The PDK used here is IHP SG13G2 with a modified .lib file: the timing, capacitance and power values were changed, while the .lef, .gds and wire RC files are unchanged. All results below are for the modified .lib, and differ from what the original PDK gives.

## src/rtl/regfile_pkg.sv

```systemverilog
// Shared types and default datapath sizes for the register file,
// decoder and ALU.
package regfile_pkg;

    typedef enum logic {
        RF_CLEAR,
        RF_RUN
    } rf_state_t;

    localparam int RF_DATA_W = 16;
    localparam int RF_ADDR_W = 3;
    localparam int RF_DEPTH  = 2 ** RF_ADDR_W;

endpackage

```

## src/rtl/rf_clear_ctrl.sv

```systemverilog
// Post-reset clear sequencer: walks every entry once writing zero, then
// raises ready and stays in RUN until the next reset.
module rf_clear_ctrl
    import regfile_pkg::*;
#(
    parameter int ADDR_W = RF_ADDR_W
) (
    input  logic              clk,
    input  logic              rst_n,
    output logic              ready_o,
    output logic              clr_we_o,
    output logic [ADDR_W-1:0] clr_addr_o
);

    localparam logic [ADDR_W-1:0] LAST_PTR = {ADDR_W{1'b1}};

    rf_state_t         state_q, state_d;
    logic [ADDR_W-1:0] ptr_q, ptr_d;
    logic              ready_q, ready_d;

    // NOTE: state registers use non-blocking assignments so every flop
    // samples the pre-edge values; next-state logic lives in always_comb.
    always_ff @(posedge clk) begin
        if (!rst_n) begin
            state_q <= RF_CLEAR;
            ptr_q   <= '0;
            ready_q <= 1'b0;
        end else begin
            state_q <= state_d;
            ptr_q   <= ptr_d;
            ready_q <= ready_d;
        end
    end

    // NOTE: every output of this block gets a default first, so no path
    // leaves a signal unassigned and no latch is inferred.
    always_comb begin
        state_d  = state_q;
        ptr_d    = ptr_q;
        clr_we_o = 1'b0;
        unique case (state_q)
            RF_CLEAR: begin
                clr_we_o = 1'b1;
                ptr_d    = ptr_q + ADDR_W'(1);
                if (ptr_q == LAST_PTR) begin
                    state_d = RF_RUN;
                end
            end
            RF_RUN: begin
                state_d = RF_RUN;
            end
            default: begin
                state_d = RF_CLEAR;
            end
        endcase
        ready_d = (state_d == RF_RUN);
    end

    assign ready_o    = ready_q;
    assign clr_addr_o = ptr_q;

endmodule

```

## src/rtl/regfile_param.sv

```systemverilog
// Parametrised register file: NUM_RD registered read ports with a shared
// valid strobe, optional write bypass and optional hardwired-zero R0.
module regfile_param
    import regfile_pkg::*;
#(
    parameter int DATA_W  = RF_DATA_W,
    parameter int ADDR_W  = RF_ADDR_W,
    parameter int NUM_RD  = 2,
    parameter int ZERO_R0 = 0,
    parameter int BYPASS  = 1
) (
    input  logic                     clk,
    input  logic                     rst_n,
    input  logic                     rd_en,
    input  logic [NUM_RD*ADDR_W-1:0] rd_addr,
    output logic [NUM_RD*DATA_W-1:0] rd_data,
    output logic                     rd_valid,
    input  logic                     wr_en,
    input  logic [ADDR_W-1:0]        wr_addr,
    input  logic [DATA_W-1:0]        wr_data,
    output logic                     ready
);

    localparam int DEPTH = 2 ** ADDR_W;

    logic [DATA_W-1:0]        mem_q [DEPTH];
    logic [NUM_RD*DATA_W-1:0] rd_data_q, rd_data_d;
    logic                     rd_valid_q;

    logic              clr_we;
    logic [ADDR_W-1:0] clr_addr;
    logic              user_we;
    logic              arr_we;
    logic [ADDR_W-1:0] arr_waddr;
    logic [DATA_W-1:0] arr_wdata;

    rf_clear_ctrl #(
        .ADDR_W (ADDR_W)
    ) u_clear_ctrl (
        .clk        (clk),
        .rst_n      (rst_n),
        .ready_o    (ready),
        .clr_we_o   (clr_we),
        .clr_addr_o (clr_addr)
    );

    assign user_we   = ready && wr_en && !((ZERO_R0 != 0) && (wr_addr == '0));
    assign arr_we    = rst_n && (clr_we || user_we);
    assign arr_waddr = clr_we ? clr_addr : wr_addr;
    assign arr_wdata = clr_we ? '0 : wr_data;

    // NOTE: the array has no reset branch; the clear sequencer zeroes it,
    // which keeps it mappable to plain storage.
    always_ff @(posedge clk) begin
        if (arr_we) begin
            mem_q[arr_waddr] <= arr_wdata;
        end
    end

    for (genvar p = 0; p < NUM_RD; p++) begin : g_rd_port
        logic [ADDR_W-1:0] raddr;
        logic              zero_hit;
        logic              byp_hit;

        assign raddr    = rd_addr[p*ADDR_W +: ADDR_W];
        assign zero_hit = (ZERO_R0 != 0) && (raddr == '0);
        assign byp_hit  = (BYPASS != 0) && wr_en && (wr_addr == raddr);
        assign rd_data_d[p*DATA_W +: DATA_W] = zero_hit ? '0
                                             : byp_hit  ? wr_data
                                             :            mem_q[raddr];
    end

    always_ff @(posedge clk) begin
        if (!rst_n) begin
            rd_data_q  <= '0;
            rd_valid_q <= 1'b0;
        end else begin
            rd_valid_q <= ready && rd_en;
            if (ready && rd_en) begin
                rd_data_q <= rd_data_d;
            end
        end
    end

    assign rd_data  = rd_data_q;
    assign rd_valid = rd_valid_q;

endmodule

```

## config.mk

```make
export PLATFORM = ihp-sg13g2
export DESIGN_NAME = regfile_param
export DESIGN_NICKNAME = d
export VERILOG_FILES = /design/src/rtl/regfile_pkg.sv /design/src/rtl/rf_clear_ctrl.sv /design/src/rtl/regfile_param.sv
export SDC_FILE = /design/constraint.sdc
export NUM_CORES = 1
export LEC_CHECK = 0
export ABC_AREA = 1
export BUFFER_PORTS_ARGS = -buffer_cell sg13g2_buf_2
export CORE_UTILIZATION = 33
export CTS_CLUSTER_DIAMETER = 120
export DETAILED_ROUTE_END_ITERATION = 10
export HOLD_SLACK_MARGIN = 0.05
export LIB_FILES = /design/modified/sg13g2_stdcell_typ_1p20V_25C.lib
export SYNTH_ARGS = -nofsm -noshare
export SYNTH_HDL_FRONTEND = slang
export SYNTH_HIERARCHICAL = 1
export SYNTH_SLANG_ARGS = --single-unit
```

## constraint.sdc

```tcl
create_clock -name clk -period 2.2 [get_ports clk]
set_input_delay 0.33 -clock clk [delete_from_list [all_inputs] [get_ports clk]]
set_output_delay 0.33 -clock clk [all_outputs]
set_load 0.02 [all_outputs]
```

## ihp-sg13g2_excerpts/config.mk

```make
# From ihp-sg13g2/config.mk (excerpt)
# The design's config.mk overrides what is set with ?=.
export DONT_USE_CELLS += \
sg13g2_lgcp_1 \
sg13g2_sighold \
sg13g2_slgcp_1 \
sg13g2_dfrbp_2
export IO_PLACER_V ?= Metal2
export IO_PLACER_H ?= Metal3
export CORE_MARGIN ?= 17.5
export PLACE_DENSITY ?= 0.65
export MIN_ROUTING_LAYER    ?= Metal2
export MAX_ROUTING_LAYER    ?= Metal5
```

## ihp-sg13g2_excerpts/tech.lef

```lef
# From ihp-sg13g2/lef/sg13g2_tech.lef (excerpt)
LAYER Metal2
  TYPE ROUTING ;
  DIRECTION VERTICAL ;
  PITCH 0.48 ;
  WIDTH 0.20 ;
END Metal2
LAYER Metal3
  TYPE ROUTING ;
  DIRECTION HORIZONTAL ;
  PITCH 0.42 ;
  WIDTH 0.20 ;
END Metal3
LAYER Metal4
  TYPE ROUTING ;
  DIRECTION VERTICAL ;
  PITCH 0.48 ;
  WIDTH 0.20 ;
END Metal4
LAYER Metal5
  TYPE ROUTING ;
  DIRECTION HORIZONTAL ;
  PITCH 0.42 ;
  WIDTH 0.20 ;
END Metal5
# From ihp-sg13g2/lef/sg13g2_stdcell.lef (excerpt)
SITE CoreSite
  CLASS CORE ;
  SIZE 0.48 BY 3.78 ;
END CoreSite
```

## ihp-sg13g2_excerpts/setRC.tcl

```tcl
# From ihp-sg13g2/setRC.tcl (excerpt)
# kohm/um and pF/um, for estimates until the routed wires are extracted.
set_layer_rc -layer Metal2 -resistance 2.53519E-03 -capacitance 1.69121E-04
set_layer_rc -layer Metal3 -resistance 1.54329E-03 -capacitance 1.82832E-04
set_layer_rc -layer Metal4 -resistance 6.31424E-04 -capacitance 1.66454E-04
set_layer_rc -layer Metal5 -resistance 6.84051E-04 -capacitance 8.57431E-05
set_wire_rc -signal -resistance 2.07259E-03 -capacitance 1.73072E-04
set_wire_rc -clock -resistance 2.48603E-03 -capacitance 1.44812E-04
```

## ihp-sg13g2_excerpts/modified/cells.lib

```liberty
/* modified .lib (not the original values) */
/* Excerpt of the modified library that the flow read. It holds, for a selection of cell families,
   the type with the most total area after synthesis of run 1. Some cells of the worst setup path
   after synthesis of run 1 are included. Delay tables are given for some arcs of that path, cut to
   the rows and columns near its slews and loads. Where several tables fit an arc's edges, the
   slowest sets its delay; tables that set no delay on this path are left out. The other tables are
   samples, cut to their first index points. Everything else is left out. */
/* /design/modified/sg13g2_stdcell_typ_1p20V_25C.lib (modified) */
library (sg13g2_stdcell_typ_1p20V_25C) {
  delay_model : table_lookup;
  capacitive_load_unit (1,pf);
  leakage_power_unit : "1pW";
  time_unit : "1ns";
  voltage_unit : "1V";
  input_threshold_pct_fall : 50;
  input_threshold_pct_rise : 50;
  nom_voltage : 1.2;
  output_threshold_pct_fall : 50;
  output_threshold_pct_rise : 50;
  slew_lower_threshold_pct_fall : 20;
  slew_lower_threshold_pct_rise : 20;
  slew_upper_threshold_pct_fall : 80;
  slew_upper_threshold_pct_rise : 80;
  power_lut_template (POWER_7x7ds1) {
    variable_1 : input_transition_time;
    variable_2 : total_output_net_capacitance;
  }
  lu_table_template (TIMING_DELAY_7x7ds1) {
    variable_1 : input_net_transition;
    variable_2 : total_output_net_capacitance;
  }
  power_lut_template (passive_POWER_7x1ds1) {
    variable_1 : input_transition_time;
  }
  cell (sg13g2_a21oi_1) {
    area : 9.072;
    cell_leakage_power : 151.11;
    pin (Y) {
      direction : "output";
      function : "!((A1*A2)+B1)";
      internal_power () {
        related_pin : "B1";
        rise_power (POWER_7x7ds1) {
          index_1 ("0.0186, 0.0966, 0.174");
          index_2 ("0.001, 0.0234, 0.039");
          values ( \
            "0.00132287, 0.00158681, 0.00156246", \
            "0.0012878, 0.00144001, 0.00146834", \
            "0.00137864, 0.00139485, 0.00142995" \
          );
        }
      }
    }
    pin (A1) {
      direction : "input";
      capacitance : 0.00301392;
    }
    pin (A2) {
      direction : "input";
      capacitance : 0.00304949;
    }
    pin (B1) {
      direction : "input";
      capacitance : 0.00287829;
    }
  }
  cell (sg13g2_a21oi_2) {
    area : 14.5152;
    pin (Y) {
      direction : "output";
      function : "!((A1*A2)+B1)";
      timing () {
        related_pin : "B1";
        timing_sense : negative_unate;
        timing_type : combinational;
        when : "(A1 * !A2)";
        cell_rise (TIMING_DELAY_7x7ds1) {
          index_1 ("0.0186, 0.0966, 0.174");
          index_2 ("0.001, 0.0468, 0.078");
          values ( \
            "0.0377872, 0.166566, 0.251668", \
            "0.062091, 0.199688, 0.285009", \
            "0.0762988, 0.231555, 0.317868" \
          );
        }
      }
    }
    pin (A1) {
      direction : "input";
      capacitance : 0.00581304;
    }
    pin (A2) {
      direction : "input";
      capacitance : 0.00608028;
    }
    pin (B1) {
      direction : "input";
      capacitance : 0.00564011;
    }
  }
  cell (sg13g2_buf_4) {
    area : 14.5152;
    cell_leakage_power : 354.222;
    pin (X) {
      direction : "output";
      function : "A";
      timing () {
        related_pin : "A";
        timing_sense : positive_unate;
        timing_type : combinational;
        cell_fall (TIMING_DELAY_7x7ds1) {
          index_1 ("0.0186, 0.0966");
          index_2 ("0.001, 0.0936");
          values ( \
            "0.0761824, 0.154508", \
            "0.121811, 0.201367" \
          );
        }
      }
    }
    pin (A) {
      direction : "input";
      capacitance : 0.00477577;
    }
  }
  cell (sg13g2_dfrbpq_1) {
    area : 48.9888;
    cell_leakage_power : 490.095;
    pin (Q) {
      direction : "output";
      function : "IQ";
      timing () {
        related_pin : "CLK";
        timing_sense : non_unate;
        timing_type : rising_edge;
        cell_rise (TIMING_DELAY_7x7ds1) {
          index_1 ("0.0186, 0.0966");
          index_2 ("0.039, 0.0648");
          values ( \
            "0.312549, 0.397356", \
            "0.357698, 0.442082" \
          );
        }
      }
    }
    pin (CLK) {
      direction : "input";
      capacitance : 0.00279738;
      internal_power () {
        rise_power (passive_POWER_7x1ds1) {
          index_1 ("0.0186, 0.0966, 0.174");
          values ( \
            "0.00718042, 0.00692933, 0.00694648" \
          );
        }
      }
    }
    pin (D) {
      direction : "input";
      capacitance : 0.00143382;
    }
    pin (RESET_B) {
      direction : "input";
      capacitance : 0.00513753;
    }
    ff (IQ,IQN) {
      clear : "RESET_B'";
      clocked_on : "CLK";
      next_state : "D";
    }
  }
  cell (sg13g2_inv_1) {
    area : 5.4432;
    cell_leakage_power : 51.6626;
    pin (Y) {
      direction : "output";
      function : "!(A)";
    }
    pin (A) {
      direction : "input";
      capacitance : 0.00321154;
    }
  }
  cell (sg13g2_inv_8) {
    area : 18.144;
    pin (Y) {
      direction : "output";
      function : "!(A)";
      timing () {
        related_pin : "A";
        timing_sense : negative_unate;
        timing_type : combinational;
        cell_fall (TIMING_DELAY_7x7ds1) {
          index_1 ("0.174, 0.3294");
          index_2 ("0.001, 0.1872");
          values ( \
            "0.0557564, 0.218638", \
            "0.069439, 0.291761" \
          );
        }
      }
    }
    pin (A) {
      direction : "input";
      capacitance : 0.0251448;
    }
  }
  cell (sg13g2_mux2_1) {
    area : 18.144;
    cell_leakage_power : 189.681;
    pin (X) {
      direction : "output";
      function : "(!S*A0)+(S*A1)";
      timing () {
        related_pin : "A0";
        timing_sense : positive_unate;
        timing_type : combinational;
        cell_rise (TIMING_DELAY_7x7ds1) {
          index_1 ("0.0186, 0.0966, 0.174");
          index_2 ("0.001, 0.0234");
          values ( \
            "0.0715415, 0.135491", \
            "0.103701, 0.167952", \
            "0.125585, 0.190644" \
          );
        }
      }
    }
    pin (A0) {
      direction : "input";
      capacitance : 0.00272494;
    }
    pin (A1) {
      direction : "input";
      capacitance : 0.00282692;
    }
    pin (S) {
      direction : "input";
      capacitance : 0.0049493;
    }
  }
  cell (sg13g2_nand2_1) {
    area : 7.2576;
    cell_leakage_power : 112.931;
    pin (Y) {
      direction : "output";
      function : "!(A*B)";
      internal_power () {
        related_pin : "B";
        rise_power (POWER_7x7ds1) {
          index_1 ("0.0186, 0.0966, 0.174");
          index_2 ("0.001, 0.0234, 0.039");
          values ( \
            "0.00132352, 0.00142363, 0.00140688", \
            "0.00122002, 0.00133127, 0.00133479", \
            "0.00129895, 0.00128942, 0.0013146" \
          );
        }
      }
    }
    pin (A) {
      direction : "input";
      capacitance : 0.00352083;
    }
    pin (B) {
      direction : "input";
      capacitance : 0.00363331;
    }
  }
  cell (sg13g2_nand2_2) {
    area : 10.8864;
    pin (Y) {
      direction : "output";
      function : "!(A*B)";
      timing () {
        related_pin : "B";
        timing_sense : negative_unate;
        timing_type : combinational;
        cell_fall (TIMING_DELAY_7x7ds1) {
          index_1 ("0.0186, 0.0966, 0.174");
          index_2 ("0.001, 0.0468, 0.078");
          values ( \
            "0.0338752, 0.134517, 0.201674", \
            "0.0579291, 0.171855, 0.239735", \
            "0.0714336, 0.20372, 0.274676" \
          );
        }
      }
    }
    pin (A) {
      direction : "input";
      capacitance : 0.00682178;
    }
    pin (B) {
      direction : "input";
      capacitance : 0.00697002;
    }
  }
  cell (sg13g2_nor2_1) {
    area : 7.2576;
    cell_leakage_power : 65.5096;
    pin (Y) {
      direction : "output";
      function : "!(A+B)";
    }
    pin (A) {
      direction : "input";
      capacitance : 0.00410492;
    }
    pin (B) {
      direction : "input";
      capacitance : 0.00394073;
    }
  }
  cell (sg13g2_nor2b_2) {
    area : 12.7008;
    pin (Y) {
      direction : "output";
      function : "!(A+!B_N)";
      timing () {
        related_pin : "B_N";
        timing_sense : positive_unate;
        timing_type : combinational;
        cell_rise (TIMING_DELAY_7x7ds1) {
          index_1 ("0.0186, 0.0966");
          index_2 ("0.001, 0.0468");
          values ( \
            "0.0738439, 0.201143", \
            "0.109589, 0.236999" \
          );
        }
      }
    }
    pin (A) {
      direction : "input";
      capacitance : 0.00765673;
    }
    pin (B_N) {
      direction : "input";
      capacitance : 0.00361863;
    }
  }
  cell (sg13g2_o21ai_1) {
    area : 9.072;
    cell_leakage_power : 127.906;
    pin (Y) {
      direction : "output";
      function : "!((A1+A2)*B1)";
      timing () {
        related_pin : "A2";
        timing_sense : negative_unate;
        timing_type : combinational;
        cell_rise (TIMING_DELAY_7x7ds1) {
          index_1 ("0.0186, 0.0966");
          index_2 ("0.001, 0.0234, 0.039");
          values ( \
            "0.0713502, 0.263964, 0.394958", \
            "0.107235, 0.30743, 0.438854" \
          );
        }
      }
    }
    pin (A1) {
      direction : "input";
      capacitance : 0.00418072;
    }
    pin (A2) {
      direction : "input";
      capacitance : 0.00414234;
    }
    pin (B1) {
      direction : "input";
      capacitance : 0.00397994;
    }
  }
  cell (sg13g2_tiehi) {
    area : 7.2576;
    cell_leakage_power : 40.0656;
    pin (L_HI) {
      direction : "output";
      function : "1";
    }
  }
}
```

(results with the modified .lib)
# [The excerpt's cells in the synthesized netlist of run 1]
[synth_cells_by_type] cell_type="dfrbpq_1" n=165 area_um2=8083.2
[synth_cells_by_type] cell_type="a21oi_1" n=351 area_um2=3184.3
[synth_cells_by_type] cell_type="nand2_1" n=291 area_um2=2112.0
[synth_cells_by_type] cell_type="nor2_1" n=109 area_um2=791.1
[synth_cells_by_type] cell_type="o21ai_1" n=66 area_um2=598.8
[synth_cells_by_type] cell_type="inv_1" n=109 area_um2=593.3
[synth_cells_by_type] cell_type="buf_4" n=24 area_um2=348.4
[synth_cells_by_type] cell_type="mux2_1" n=19 area_um2=344.7
[synth_cells_by_type] cell_type="nand2_2" n=10 area_um2=108.9
[synth_cells_by_type] cell_type="a21oi_2" n=3 area_um2=43.5
[synth_cells_by_type] cell_type="inv_8" n=2 area_um2=36.3
[synth_cells_by_type] cell_type="nor2b_2" n=2 area_um2=25.4
[synth_cells_by_type] cell_type="tiehi" n=2 area_um2=14.5
[synth_cells_by_type] cell_type="other types (11)" n=114 area_um2=1027.0
[synth_cells_by_type] cell_type="total" n=1267 area_um2=17311.2

# [Cell delays on the worst setup path before layout of run 1]
# OpenSTA, ideal clock, no wires.
[synth_launch] path_kind="register to register" launch_clk_at_ns=0.0000
[synth_arcs] cell_type="dfrbpq_1" pins="CLK -> Q" edge_in_out="rise -> rise" input_transition_ns=0.0000 load_pF=0.0570 arc_delay_ns=0.3610 out_arrival_ns=0.3610
[synth_arcs] cell_type="inv_8" pins="A -> Y" edge_in_out="rise -> fall" input_transition_ns=0.2805 load_pF=0.0247 arc_delay_ns=0.0911 out_arrival_ns=0.4521
[synth_arcs] cell_type="buf_8" pins="A -> X" edge_in_out="fall -> fall" input_transition_ns=0.0725 load_pF=0.0529 arc_delay_ns=0.1308 out_arrival_ns=0.5829
[synth_arcs] cell_type="inv_8" pins="A -> Y" edge_in_out="fall -> rise" input_transition_ns=0.0447 load_pF=0.0409 arc_delay_ns=0.0542 out_arrival_ns=0.6371
[synth_arcs] cell_type="nor2_1" pins="B -> Y" edge_in_out="rise -> fall" input_transition_ns=0.0470 load_pF=0.0055 arc_delay_ns=0.0394 out_arrival_ns=0.6765
[synth_arcs] cell_type="a21oi_2" pins="B1 -> Y" edge_in_out="fall -> rise" input_transition_ns=0.0436 load_pF=0.0114 arc_delay_ns=0.0756 out_arrival_ns=0.7521
[synth_arcs] cell_type="nor2b_2" pins="B_N -> Y" edge_in_out="rise -> rise" input_transition_ns=0.0718 load_pF=0.0281 arc_delay_ns=0.1735 out_arrival_ns=0.9256
[synth_arcs] cell_type="nand2_2" pins="B -> Y" edge_in_out="rise -> fall" input_transition_ns=0.1272 load_pF=0.0207 arc_delay_ns=0.1153 out_arrival_ns=1.0409
[synth_arcs] cell_type="buf_4" pins="A -> X" edge_in_out="fall -> fall" input_transition_ns=0.0830 load_pF=0.0361 arc_delay_ns=0.1439 out_arrival_ns=1.1848
[synth_arcs] cell_type="o21ai_1" pins="A2 -> Y" edge_in_out="fall -> rise" input_transition_ns=0.0532 load_pF=0.0014 arc_delay_ns=0.0910 out_arrival_ns=1.2758
[synth_path_end] arrival_time_ns=1.2758 required_time_ns=2.0409 path_slack_ns=0.7651

(results with the modified .lib)
==> PnR_summary.wiki, run 1 <==
{| class="wikitable"
! Metric !! Value
|-
| Number of clock sinks seen by CTS || 165
|-
| Basic-gate share of the synthesized area counting and, or, nand and nor cells || 0.199
|-
| Worst-case hold path end point || rd_data[23]
|-
| Achievable Freq || 0.568 GHz
|-
| Compound-cell area share of the yosys netlist || 0.222
|-
| Arrival time reported for the critical path endpoint || approximately 2.1 ns
|-
| Gate power share || 0.136
|-
| Parity-gate share of the synthesized area counting xor and xnor cells || 0
|-
| Net switching power || 0.00200 W
|-
| Most frequent CP cell || buf_1
|-
| Height of the die || 264 um
|-
| Startpoint kind of the worst setup timing path || flop
|-
| WL/cell || 25.4 um
|-
| FF+latch area || 8080 um2
|-
| Io pins || 63
|-
| Cell count after synthesis || about 1300
|-
| Inserted Diodes || 0
|-
| WHS Path Cells || 3
|-
| # port buffers || 62
|-
| Placeable core area || 51800 um2
|-
| Total Die Area || 69700 um2
|-
| Ratio of total power to cell area || 320 nW/um2
|-
| Number of buffers between clock root and the deepest sink || 3
|-
| Internal Power || about 0.0046 W
|-
| Capture point of the worst reg-to-reg path || mem_q[4][11]
|-
| Drc violations || 0
|-
| Clock Pin Slew Worst Setup and Hold Paths || 0.03 ns
|-
| Worst-path cell with the longest stage delay || dfrbpq_1
|-
| Critical Path Sink Type || flop
|-
| Via-to-Cell Ratio || 5.80
|-
| Wire length of the first global-routing pass || 62.5 mm
|-
| Flops & latches, synth || approximately 170
|-
| Detailed-router iteration count before antenna repair || 4
|-
| Number of rows in the core area || 60
|-
| Gr usage total || 0.0771
|-
| TAP cells || 0
|-
| Final Max Tran Viols || 0
|-
| DR vias || 9259
|-
| Start point of the worst min-delay path || wr_data[7]
|-
| Chip Width || 264 um
|-
| HPWL after DPL || 31.9 mm
|-
| Post-detailed-routing wire length || 40.6 mm
|-
| Slew of the pin with the lowest slew margin || ~0.43 ns
|-
| Sequential share of power || 0.491
|-
| Setup tns final || 0 ns
|-
| Max-fanout violation count || 1
|-
| Netlist Area Pre-Place || approximately 17000 um2
|-
| Failing checks || fanout limit
|-
| Number of setup violations in the final report || 0
|-
| Synth top area share || 0.467
|-
| Top cells by area in the synthesized netlist || dfrbpq_1 (47%), a21oi_1 (18%), nand2_1 (12%)
|-
| Clock network power share || 0.372
|-
| CTS-repair resized insts || 0
|-
| Net Sw Frac || 0.302
|-
| Mean Syn Cell Area || around 14 um2
|-
| CP Cell Sequence || inv_8, buf_1, buf_1, nor2_1, inv_1, o21ai_1
|-
| Class of the tightest hold or removal check || in -> reg
|-
| Synth-to-Final Area Change || 20.0%
|-
| Post-CTS setup buffer count || 0
|-
| RSZ-0062 raised after global routing || no
|-
| Max-cap check violation count || 0
|-
| Filler cells || around 3300
|-
| Seq/Total Area, Yosys || 0.467
|-
| IR Drop Worst-Case VDD || 8510 uV
|-
| NumNets Final || 1623
|-
| Final clock period utilization by the worst path || 0.800
|-
| Maximum cell stage delay along the critical path || 0.35 ns
|-
| Worst R2R Setup Slack || 0.44 ns
|-
| Setup skew after layout || 0.00886 ns
|-
| Post-synth top area cell || dfrbpq_1
|-
| Hold buffers post-CTS || 7
|-
| Area occupied by multi-input gates || 7630 um2
|-
| 1st-iter DRT viols || 578
|-
| Placer Congestion || 0.478
|-
| Number of buffers and inverters on the critical path || 4
|-
| Clock period minus worst slack || 1.76 ns
|-
| Max-slew headroom at the worst pin || 0.827
|-
| Number of clock buffers inserted by TritonCTS || 49
|-
| Total overflow reported by the global router || 0
|-
| Post-layout power || 0.00665 W
|-
| Static leakage || 1500 nW
|-
| Multiplexer area fraction after synthesis || 0.0199
|-
| Initial antenna violation count || 0
|-
| Dominant register cell in the synthesized netlist || dfrbpq_1
|-
| Clock latency reported for the late side of the worst-skew pair || ~0.53 ns
|-
| Effective utilization at floorplan || 0.334
|-
| Pin count of the biggest net entering global routing || 17
|-
| CTS H-tree lvls || 5
|-
| TritonCTS clock tree || built
|-
| Crit Path Class || reg -> reg
|-
| Outcome || finished with violations
|-
| Top cell family by delay on the critical path || buffers and inverters
|-
| Number of global-route vias before repair || 9123
|-
| Cell with the most instances after synthesis || a21oi_1
|-
| Most frequent cells after synthesis || a21oi_1 (351), nand2_1 (291), dfrbpq_1 (165), inv_1 (109), nor2_1 (109)
|-
| Final hold viol count || 0
|-
| Antenna Violating Nets Remaining || 0
|-
| Clock tree root driver cell || buf_8
|-
| Worst-path fanout max || 8
|-
| Cell depth of the worst flop-to-flop path || 6
|-
| Combinational family with the most area after synthesis || compound AO/OA/AOI/OAI gates
|-
| Count of different cell masters after synthesis || 24
|-
| Number of warnings issued by yosys || 4
|-
| Ratio of cells with drive above 1 in the final layout || 0.0946
|-
| Critical Path RT || 2.54 ns
|-
| R2r startpoint || u_clear_ctrl/ready_o
|}
-- placed cells by master, fill, tap and decap left out, types with 33 or more instances in the layout --
cell / instances
a21oi_1: 351
nand2_1: 291
dfrbpq_1: 165
tiehi: 165
buf_1: 128
inv_1: 109
nor2_1: 109
buf_2: 69
o21ai_1: 66
buf_8: 33
-- worst register-to-register path, stage delays in order, from the launching register on --
cell	delay, ns
dfrbpq_1	0.35
inv_8	0.09
buf_1	0.19
buf_1	0.27
nor2_1	0.20
inv_1	0.30
o21ai_1	0.19
-- metrics by stage --
stage	hold slack [ns]	util	setup WS, ns	instances	cell area [um2]
6_report	0.0774	0.401	0.440	1597	20800
5_1_grt	0.0548	0.401	0.316	1597	20800
4_1_cts	0.0581	0.401	0.441	1597	20800
3_5_place_dp	0.336	0.369	0.419	1536	19100
3_3_place_gp	0.336	0.369	0.437	1536	19100
2_1_floorplan	0.336	-	0.765	1430	18500
-- routing by layer --
metal,vias to the layer above,GRT usage,wire length (um)
Metal3,316,0.127,18700
Metal2,4184,0.186,19600
Metal4,2,0.00186,2270
Metal1,4757,-,-
Metal5,-,0,20
-- worst max path at each step --
| stage | from | end | slack (ns) | depth (start not counted) |
|---|---|---|---|---|
| after floorplan | u_clear_ctrl/ready_o | mem_q[7][11] | 0.77 | 9 |
| after global placement | rd_addr[0] | rd_data[6] | 0.44 | 9 |
| after detailed placement | rd_addr[0] | rd_data[6] | 0.42 | 9 |
| after CTS | u_clear_ctrl/ready_o | mem_q[4][11] | 0.44 | 6 |
| after global routing | u_clear_ctrl/ready_o | mem_q[2][12] | 0.32 | 6 |
| final | u_clear_ctrl/ready_o | mem_q[4][11] | 0.44 | 6 |
-- final cells by class --
type                    instances  area share
flip-flops and latches        165       0.389
multi-input cells             895       0.367
repair buffers                199      0.0786
clock buffers                  54      0.0741
tie cells                     165      0.0576
inverters                     119      0.0334
-- kinds of logic (layout without fill, tap and decap cells) --
group / Yosys count / after routing
buf+inv: 205 / 372
flops: 165 / 165
mux: 19 / 19
simple gates: 455 / 455
other cells: 2 / 165
compound gates: 421 / 421
-- sequential cells by signal, indices dropped and copies added, names as in the netlist --
| register | cells |
|---|---|
| mem_q | 128 |
| rd_data | 32 |
| rd_valid | 1 |
| u_clear_ctrl/clr_addr_o | 3 |
| u_clear_ctrl/ready_o | 1 |
-- power by group through the flow --
stage	logic, W	clock network (W)	registers, W
floorplan	0.000630	0	0.00323
global placement	0.000860	0	0.00328
detailed placement	0.000880	0	0.00329
CTS	0.000891	0.00249	0.00326
global route	0.00104	0.00263	0.00331
finish	0.000907	0.00247	0.00327
No activity file was read; power rests on OpenSTA's default activity.
==> run 2: changes to the inputs <==
==> constraint.sdc (replaced) <==
create_clock -name clk -period 1.7 [get_ports clk]
set_input_delay 0.255 -clock clk [delete_from_list [all_inputs] [get_ports clk]]
set_output_delay 0.255 -clock clk [all_outputs]
set_load 0.02 [all_outputs]
(results with the modified .lib)
==> PnR_summary.wiki, run 2 (synthesis results as in run 1) <==
{| class="wikitable"
! Metric !! Value
|-
| Outcome || finished with violations (unchanged)
|-
| Failing checks || fanout limit (unchanged)
|-
| Final setup margin || 0.130 ns (was 0.440 ns)
|-
| Height of the die || 264 um (unchanged)
|-
| Placed Area || 19500 um2 (was 19100 um2)
|-
| Total Die Area || 69700 um2 (unchanged)
|-
| DR vias || 9436 (was 9259)
|-
| Final cell area excluding filler cells || 21400 um2 (was 20800 um2)
|-
| Clock period minus worst slack || 1.57 ns (was 1.76 ns)
|-
| Chip Width || 264 um (unchanged)
|-
| Ratio of cells with drive above 1 in the final layout || 0.123 (was 0.0946)
|-
| Placeable core area || 51800 um2 (unchanged)
|-
| # port buffers || 62 (unchanged)
|-
| Start point of the worst min-delay path || wr_data[11] (was wr_data[7])
|-
| Number of global-route vias before repair || 9339 (was 9123)
|-
| CTS H-tree lvls || 5 (unchanged)
|-
| Pin count of the biggest net entering global routing || 17 (unchanged)
|-
| Class of the tightest hold or removal check || in -> reg (unchanged)
|-
| Initial antenna violation count || 0 (unchanged)
|-
| Wire length of the first global-routing pass || 63.6 mm (was 62.5 mm)
|-
| Final hold viol count || 0 (unchanged)
|-
| Number of setup violations in the final report || 0 (unchanged)
|-
| TritonCTS clock tree || built (unchanged)
|-
| Drc violations || 0 (unchanged)
|-
| Final clock period utilization by the worst path || 0.923 (was 0.800)
|-
| Detailed-router iteration count before antenna repair || 5 (was 4)
|-
| Flip-flop count of the largest register after layout || 128 (unchanged)
|-
| Max-cap check violation count || 0 (unchanged)
|-
| Ratio of total power to cell area || 404 nW/um2 (was 320 nW/um2)
|-
| Inserted Diodes || 0 (unchanged)
|-
| HPWL after DPL || 32.9 mm (was 31.9 mm)
|-
| Placement Setup Slack || 0.0656 ns (was 0.419 ns)
|-
| Total overflow reported by the global router || 0 (unchanged)
|-
| Achievable Freq || 0.637 GHz (was 0.568 GHz)
|-
| Number of clock buffers inserted by TritonCTS || 49 (unchanged)
|-
| 1st-iter DRT viols || 503 (was 578)
|-
| CP Launch Point || u_clear_ctrl/ready_o (unchanged)
|-
| R2r startpoint || u_clear_ctrl/ready_o (unchanged)
|-
| Clock latency reported for the late side of the worst-skew pair || 0.53 ns (about the same)
|-
| Io pins || 63 (unchanged)
|-
| Setup tns final || 0 ns (unchanged)
|-
| Final Util || 0.413 (was 0.401)
|-
| Clock tree root driver cell || buf_8 (unchanged)
|-
| Critical Path RT || 2.07 ns (was 2.54 ns)
|-
| Number of rows in the core area || 60 (unchanged)
|-
| Non-filler instance count after layout || 1635 (was 1597)
|-
| Most common cell after layout, fill and taps aside || a21oi_1 (unchanged)
|-
| Worst-path fanout max || 8 (unchanged)
|-
| Placer Congestion || 0.476 (was 0.478)
|-
| Effective utilization at floorplan || 0.334 (unchanged)
|-
| Number of placed instances with taps included || 1557 (was 1536)
|-
| WL/cell || 25.6 um (was 25.4 um)
|-
| TAP cells || 0 (unchanged)
|-
| Static leakage || 1490 nW (was 1500 nW)
|-
| Startpoint kind of the worst setup timing path || flop (unchanged)
|-
| NumNets Final || 1661 (was 1623)
|-
| Via-to-Cell Ratio || 5.77 (was 5.80)
|-
| Critical Path Sink Type || flop (unchanged)
|-
| Number of clock sinks seen by CTS || 165 (unchanged)
|-
| Synth-to-Final Area Change || 23.5% (was 20.0%)
|-
| IR Drop Worst-Case VDD || 19200 uV (was 8510 uV)
|-
| Max-slew headroom at the worst pin || 0.816 (was 0.827)
|-
| RSZ-0062 raised after global routing || no (unchanged)
|-
| Max-fanout violation count || 1 (unchanged)
|-
| Arrival time reported for the critical path endpoint || 1.94 ns (was 2.10 ns)
|-
| Setup skew after layout || 0.0147 ns (was 0.00886 ns)
|-
| Number of buffers between clock root and the deepest sink || 3 (unchanged)
|-
| Clock Pin Slew Worst Setup and Hold Paths || 0.03 ns (about the same)
|-
| Slew of the pin with the lowest slew margin || 0.460 ns (was 0.434 ns)
|-
| Gr usage total || 0.0786 (was 0.0771)
|-
| Antenna Violating Nets Remaining || 0 (unchanged)
|-
| Reg with most FFs || mem_q (unchanged)
|-
| Crit Path Class || reg -> reg (unchanged)
|-
| Post-detailed-routing wire length || 41.8 mm (was 40.6 mm)
|-
| Leading cell types in the layout, fill and taps excluded || a21oi_1 (351), nand2_1 (291), dfrbpq_1 (165), tiehi (165), buf_1 (110) (was a21oi_1 (351), nand2_1 (291), dfrbpq_1 (165), tiehi (165), buf_1 (128))
|-
| Final Max Tran Viols || 0 (unchanged)
|}
-- run 2: cell types whose count changed in the layout (fill, tap and decap cells not counted) --
cell           before  now
buf_1             128  110
dlygate4sd3_1       7   13
buf_4               0   16
buf_2              69   96
buf_8              33   40
-- run 2: worst max-delay path, stage by stage, from the launching register on --
cell and delay [ns]:
dfrbpq_1 0.30, inv_8 0.10, inv_8 0.07, nor2_2 0.05, a21oi_2 0.13, inv_2 0.11
nor2_2 0.10, nand2_2 0.18, buf_1 0.26, nor2_1 0.09, a21oi_1 0.04
-- run 2: timing repair --
| item | 4_1_cts | 5_1_grt |
|---|---|---|
| setup buffers | 0 | 11 |
| resized for setup | 0 | 1 |
| setup endpoints to repair | 0 | 25 |
| endpoints found under the hold margin | 18 | 0 |
| hold buffers | 13 | 0 |
-- run 2: path summary, 6_finish.rpt --
check	slack, ns	to	depth (start not counted)
setup / recovery	0.13	mem_q[4][14]	10
hold / removal	0.12	rd_data[27]	5
setup reg to reg	0.13	mem_q[4][14]	10
hold reg to reg	0.34	rd_data[0]	2
-- run 2: metal layers --
layer / track usage / wire [um]
Metal4: 0.00155 / 2290
Metal5: 0 / 60
Metal2: 0.188 / 20500
Metal3: 0.130 / 19000
-- run 2: per-stage QoR --
| step | power, W | hold WS [ns] |
|---|---|---|
| 4_1_cts | 0.00864 | 0.0503 |
| 5_1_grt | 0.00906 | 0.0928 |
| 3_5_place_dp | 0.00544 | 0.333 |
| 2_1_floorplan | 0.00499 | 0.336 |
| 3_3_place_gp | 0.00540 | 0.333 |
| 6_report | 0.00864 | 0.117 |
-- run 2: final cells by class --
| class | instances | area, um2 |
|---|---|---|
| Fill cell | 3267 | 30400 |
| Sequential cell | 165 | 8080 |
| Multi-Input combinational cell | 895 | 7630 |
| Timing Repair Buffer | 237 | 2240 |
| Clock buffer | 54 | 1540 |
| Tie cell | 165 | 1200 |
| Inverter | 119 | 695 |
-- run 2: power by group --
group / switching (W) / internal (W)
Sequential: 0.000255 / 0.00397
Combinational: 0.000901 / 0.000320
Clock: 0.00145 / 0.00174
Total: 0.00260 / 0.00603
==> run 3: changes to the inputs <==
--- a/config.mk
+++ b/config.mk
@@ -5,7 +5,6 @@
 export SDC_FILE = /design/constraint.sdc
 export NUM_CORES = 1
 export LEC_CHECK = 0
-export ABC_AREA = 1
 export BUFFER_PORTS_ARGS = -buffer_cell sg13g2_buf_2
 export CORE_UTILIZATION = 33
 export CTS_CLUSTER_DIAMETER = 120
(results with the modified .lib)
==> PnR_summary.wiki, run 3 <==
{| class="wikitable"
! Metric !! Value
|-
| Final Max Tran Viols || 0 (unchanged)
|-
| Post-detailed-routing wire length || 31.7 mm (was 41.8 mm)
|-
| Height of the die || 255 um (was 264 um)
|-
| Cell count after synthesis || 628 (was 1267)
|-
| # port buffers || 62 (unchanged)
|-
| Max-fanout violation count || 1 (unchanged)
|-
| RSZ-0062 raised after global routing || no (unchanged)
|-
| Total Die Area || 65200 um2 (was 69700 um2)
|-
| Gr usage total || 0.0647 (was 0.0786)
|-
| Detailed-routing wirelength on Metal2 || 17.9 mm (was 20.5 mm)
|-
| Cell depth of the worst flop-to-flop path || 7 (was 10)
|-
| Critical Path RT || 2.10 ns (was 2.07 ns)
|-
| Mean Syn Cell Area || 25.5 um2 (was 13.7 um2)
|-
| Routed wire length on Metal3 || 13.4 mm (was 19.0 mm)
|-
| Setup skew after layout || 0.0200 ns (was 0.0147 ns)
|-
| Synth-to-Final Area Change || 21.5% (was 23.5%)
|-
| Class of the tightest hold or removal check || in -> reg (unchanged)
|-
| Clock period minus worst slack || 1.64 ns (was 1.57 ns)
|-
| Worst-case hold path end point || rd_valid (was rd_data[27])
|-
| Post-synth top area cell || dfrbpq_1 (unchanged)
|-
| Inserted Diodes || 0 (unchanged)
|-
| Outcome || finished with violations (unchanged)
|-
| Wire length of the first global-routing pass || 47.3 mm (was 63.6 mm)
|-
| Ratio of cells with drive above 1 in the final layout || 0.179 (was 0.123)
|-
| Placer Congestion || 0.446 (was 0.476)
|-
| Cell with the most instances after synthesis || dfrbpq_1 (was a21oi_1)
|-
| Clock latency reported for the late side of the worst-skew pair || 0.53 ns (about the same)
|-
| Final hold viol count || 0 (unchanged)
|-
| Number of clock sinks seen by CTS || 165 (unchanged)
|-
| Placeable core area || 47400 um2 (was 51800 um2)
|-
| Chip Width || 255 um (was 264 um)
|-
| Io pins || 63 (unchanged)
|-
| Reg with most FFs || mem_q (unchanged)
|-
| Number of rows in the core area || 57 (was 60)
|-
| Antenna Violating Nets Remaining || 0 (unchanged)
|-
| Leading cell types in the layout, fill and taps excluded || dfrbpq_1 (165), tiehi (165), mux2_1 (160) (was a21oi_1 (351), nand2_1 (291), dfrbpq_1 (165), tiehi (165), buf_1 (110))
|-
| Number of clock buffers inserted by TritonCTS || 49 (unchanged)
|-
| Arrival time reported for the critical path endpoint || 2.03 ns (was 1.94 ns)
|-
| Pin count of the biggest net entering global routing || 17 (unchanged)
|-
| Setup tns final || 0 ns (unchanged)
|-
| Clock tree root driver cell || buf_8 (unchanged)
|-
| R2r startpoint || u_clear_ctrl/ready_o (unchanged)
|-
| HPWL after DPL || 23.4 mm (was 32.9 mm)
|-
| Dominant register cell in the synthesized netlist || dfrbpq_1 (unchanged)
|-
| Count of different cell masters after synthesis || 27 (was 24)
|-
| Max-cap check violation count || 0 (unchanged)
|-
| Critical Path Sink Type || flop (unchanged)
|-
| NumNets Final || 972 (was 1661)
|-
| Crit Path Class || reg -> reg (unchanged)
|-
| Number of warnings issued by yosys || 4 (unchanged)
|-
| Filler cells || 2789 (was 3267)
|-
| Drc violations || 0 (unchanged)
|-
| Max-slew headroom at the worst pin || 0.849 (was 0.816)
|-
| Top cells by area in the synthesized netlist || dfrbpq_1 (50%), mux2_1 (18%), mux4_1 (15%) (was dfrbpq_1 (47%), a21oi_1 (18%), nand2_1 (12%))
|-
| Final Util || 0.411 (was 0.413)
|-
| Failing checks || fanout limit (unchanged)
|-
| Most frequent cells after synthesis || dfrbpq_1 (165), mux2_1 (160), mux4_1 (64), nand3_1 (44), o21ai_1 (37) (was a21oi_1 (351), nand2_1 (291), dfrbpq_1 (165), inv_1 (109), nor2_1 (109))
|-
| WL/cell || 33.5 um (was 25.6 um)
|-
| CTS H-tree lvls || 5 (unchanged)
|-
| TritonCTS clock tree || built (unchanged)
|-
| Startpoint kind of the worst setup timing path || flop (unchanged)
|-
| Number of global-route vias before repair || 6205 (was 9339)
|-
| TAP cells || 0 (unchanged)
|-
| Detailed-router iteration count before antenna repair || 6 (was 5)
|-
| Final setup margin || 0.0639 ns (was 0.130 ns)
|-
| Initial antenna violation count || 0 (unchanged)
|-
| Final clock period utilization by the worst path || 0.962 (was 0.923)
|-
| Static leakage || 1360 nW (was 1490 nW)
|-
| Slew of the pin with the lowest slew margin || 0.380 ns (was 0.460 ns)
|-
| Worst-path fanout max || 6 (was 8)
|-
| Synth top area share || 0.504 (was 0.467)
|-
| 1st-iter DRT viols || 339 (was 503)
|-
| Seq/Total Area, Yosys || 0.504 (was 0.467)
|-
| Worst R2R Setup Slack || 0.06 ns (was 0.13 ns)
|-
| WHS Path Cells || 3 (was 5)
|-
| Capture point of the worst reg-to-reg path || rd_data[24] (was mem_q[4][14])
|-
| Ratio of total power to cell area || 391 nW/um2 (was 404 nW/um2)
|-
| IR Drop Worst-Case VDD || 5250 uV (was 19200 uV)
|-
| Start point of the worst min-delay path || rst_n (was wr_data[11])
|-
| Flops & latches, synth || 165 (unchanged)
|-
| Effective utilization at floorplan || 0.338 (was 0.334)
|-
| Netlist Area Pre-Place || 16000 um2 (was 17300 um2)
|-
| Clock Pin Slew Worst Setup and Hold Paths || 0.04 ns (was 0.03 ns)
|-
| Number of setup violations in the final report || 0 (unchanged)
|-
| Placement Setup Slack || 0.00608 ns (was 0.0656 ns)
|-
| Number of buffers between clock root and the deepest sink || 3 (unchanged)
|-
| Routed wire length on Metal4 || 476 um (was 2.29 mm)
|-
| Flip-flop count of the largest register after layout || 128 (unchanged)
|-
| Achievable Freq || 0.611 GHz (was 0.637 GHz)
|-
| Via-to-Cell Ratio || 6.16 (was 5.77)
|-
| DR vias || 5827 (was 9436)
|-
| Total overflow reported by the global router || 0 (unchanged)
|}
==> run 3: final cells by class <==
type	instances	area, um2	area share
clock buffers	54	1540	0.0791
inverters	19	103	0.00531
multi-input cells	387	6990	0.359
flip-flops and latches	165	8080	0.415
tie cells	165	1200	0.0615
repair buffers	156	1550	0.0795
==> run 3: logic make-up (layout without fill, tap and decap cells) <==
group	Yosys count	count (layout)	share of synthesized area
muxes	224	224	0.333
DFF	165	165	0.504
and+or+nand+nor	82	82	0.0463
buffers and inverters	74	229	0.0582
AOI/OAI and AO/OA	73	73	0.0495
xor gates and xnor gates	8	8	0.00725
other	2	165	0.000906
==> run 3: layer usage <==
metal	vias up	part of all wire	global-route usage
Metal4	0	0.015	0
Metal5	-	0	0
Metal2	2749	0.56	0.167
Metal1	3016	-	-
Metal3	62	0.42	0.0986
==> run 3: how the worst max path moves through the flow <==
stage / slack (ns) / from / endpoint
final: 0.06 / u_clear_ctrl/ready_o / rd_data[24]
after global routing: 0.02 / u_clear_ctrl/ready_o / mem_q[5][15]
after CTS: 0.06 / u_clear_ctrl/ready_o / mem_q[2][7]
after detailed placement: 0.006 / wr_addr[1] / rd_data[24]
after global placement: 0.007 / wr_addr[1] / rd_data[24]
after floorplan: 0.14 / u_clear_ctrl/ready_o / mem_q[2][7]
==> run 3: timing repair <==
action | in CTS | in global routing
pin swaps | 1 | 3
gates resized for setup | 0 | 1
hold endpoints to repair | 1 | 0
hold buffers | 1 | 0
setup buffers | 1 | 3
setup endpoints to repair | 2 | 46
==> run 3: stage by stage <==
step	std cells	power (W)	area (um2)	hold slack, ns
after CTS	943	0.00765	19400	0.0788
after detailed placement	887	0.00445	17900	0.353
after global routing	946	0.00793	19500	0.0799
after global placement	887	0.00444	17900	0.349
final	946	0.00762	19500	0.0992
after floorplan	791	0.00428	17200	0.338
==> run 3: power breakdown <==
group,switching (W),internal [W]
Combinational,0.000309,0.000345
Clock,0.00145,0.00174
Sequential,0.000138,0.00364
Total,0.00190,0.00572
==> run 3: worst max-delay path, stage by stage (launching register included) <==
cell	delay (ns)
dfrbpq_1	0.22
buf_1	0.17
nand4_1	0.21
or4_1	0.29
buf_4	0.17
buf_8	0.13
o21ai_1	0.21
a21o_1	0.12
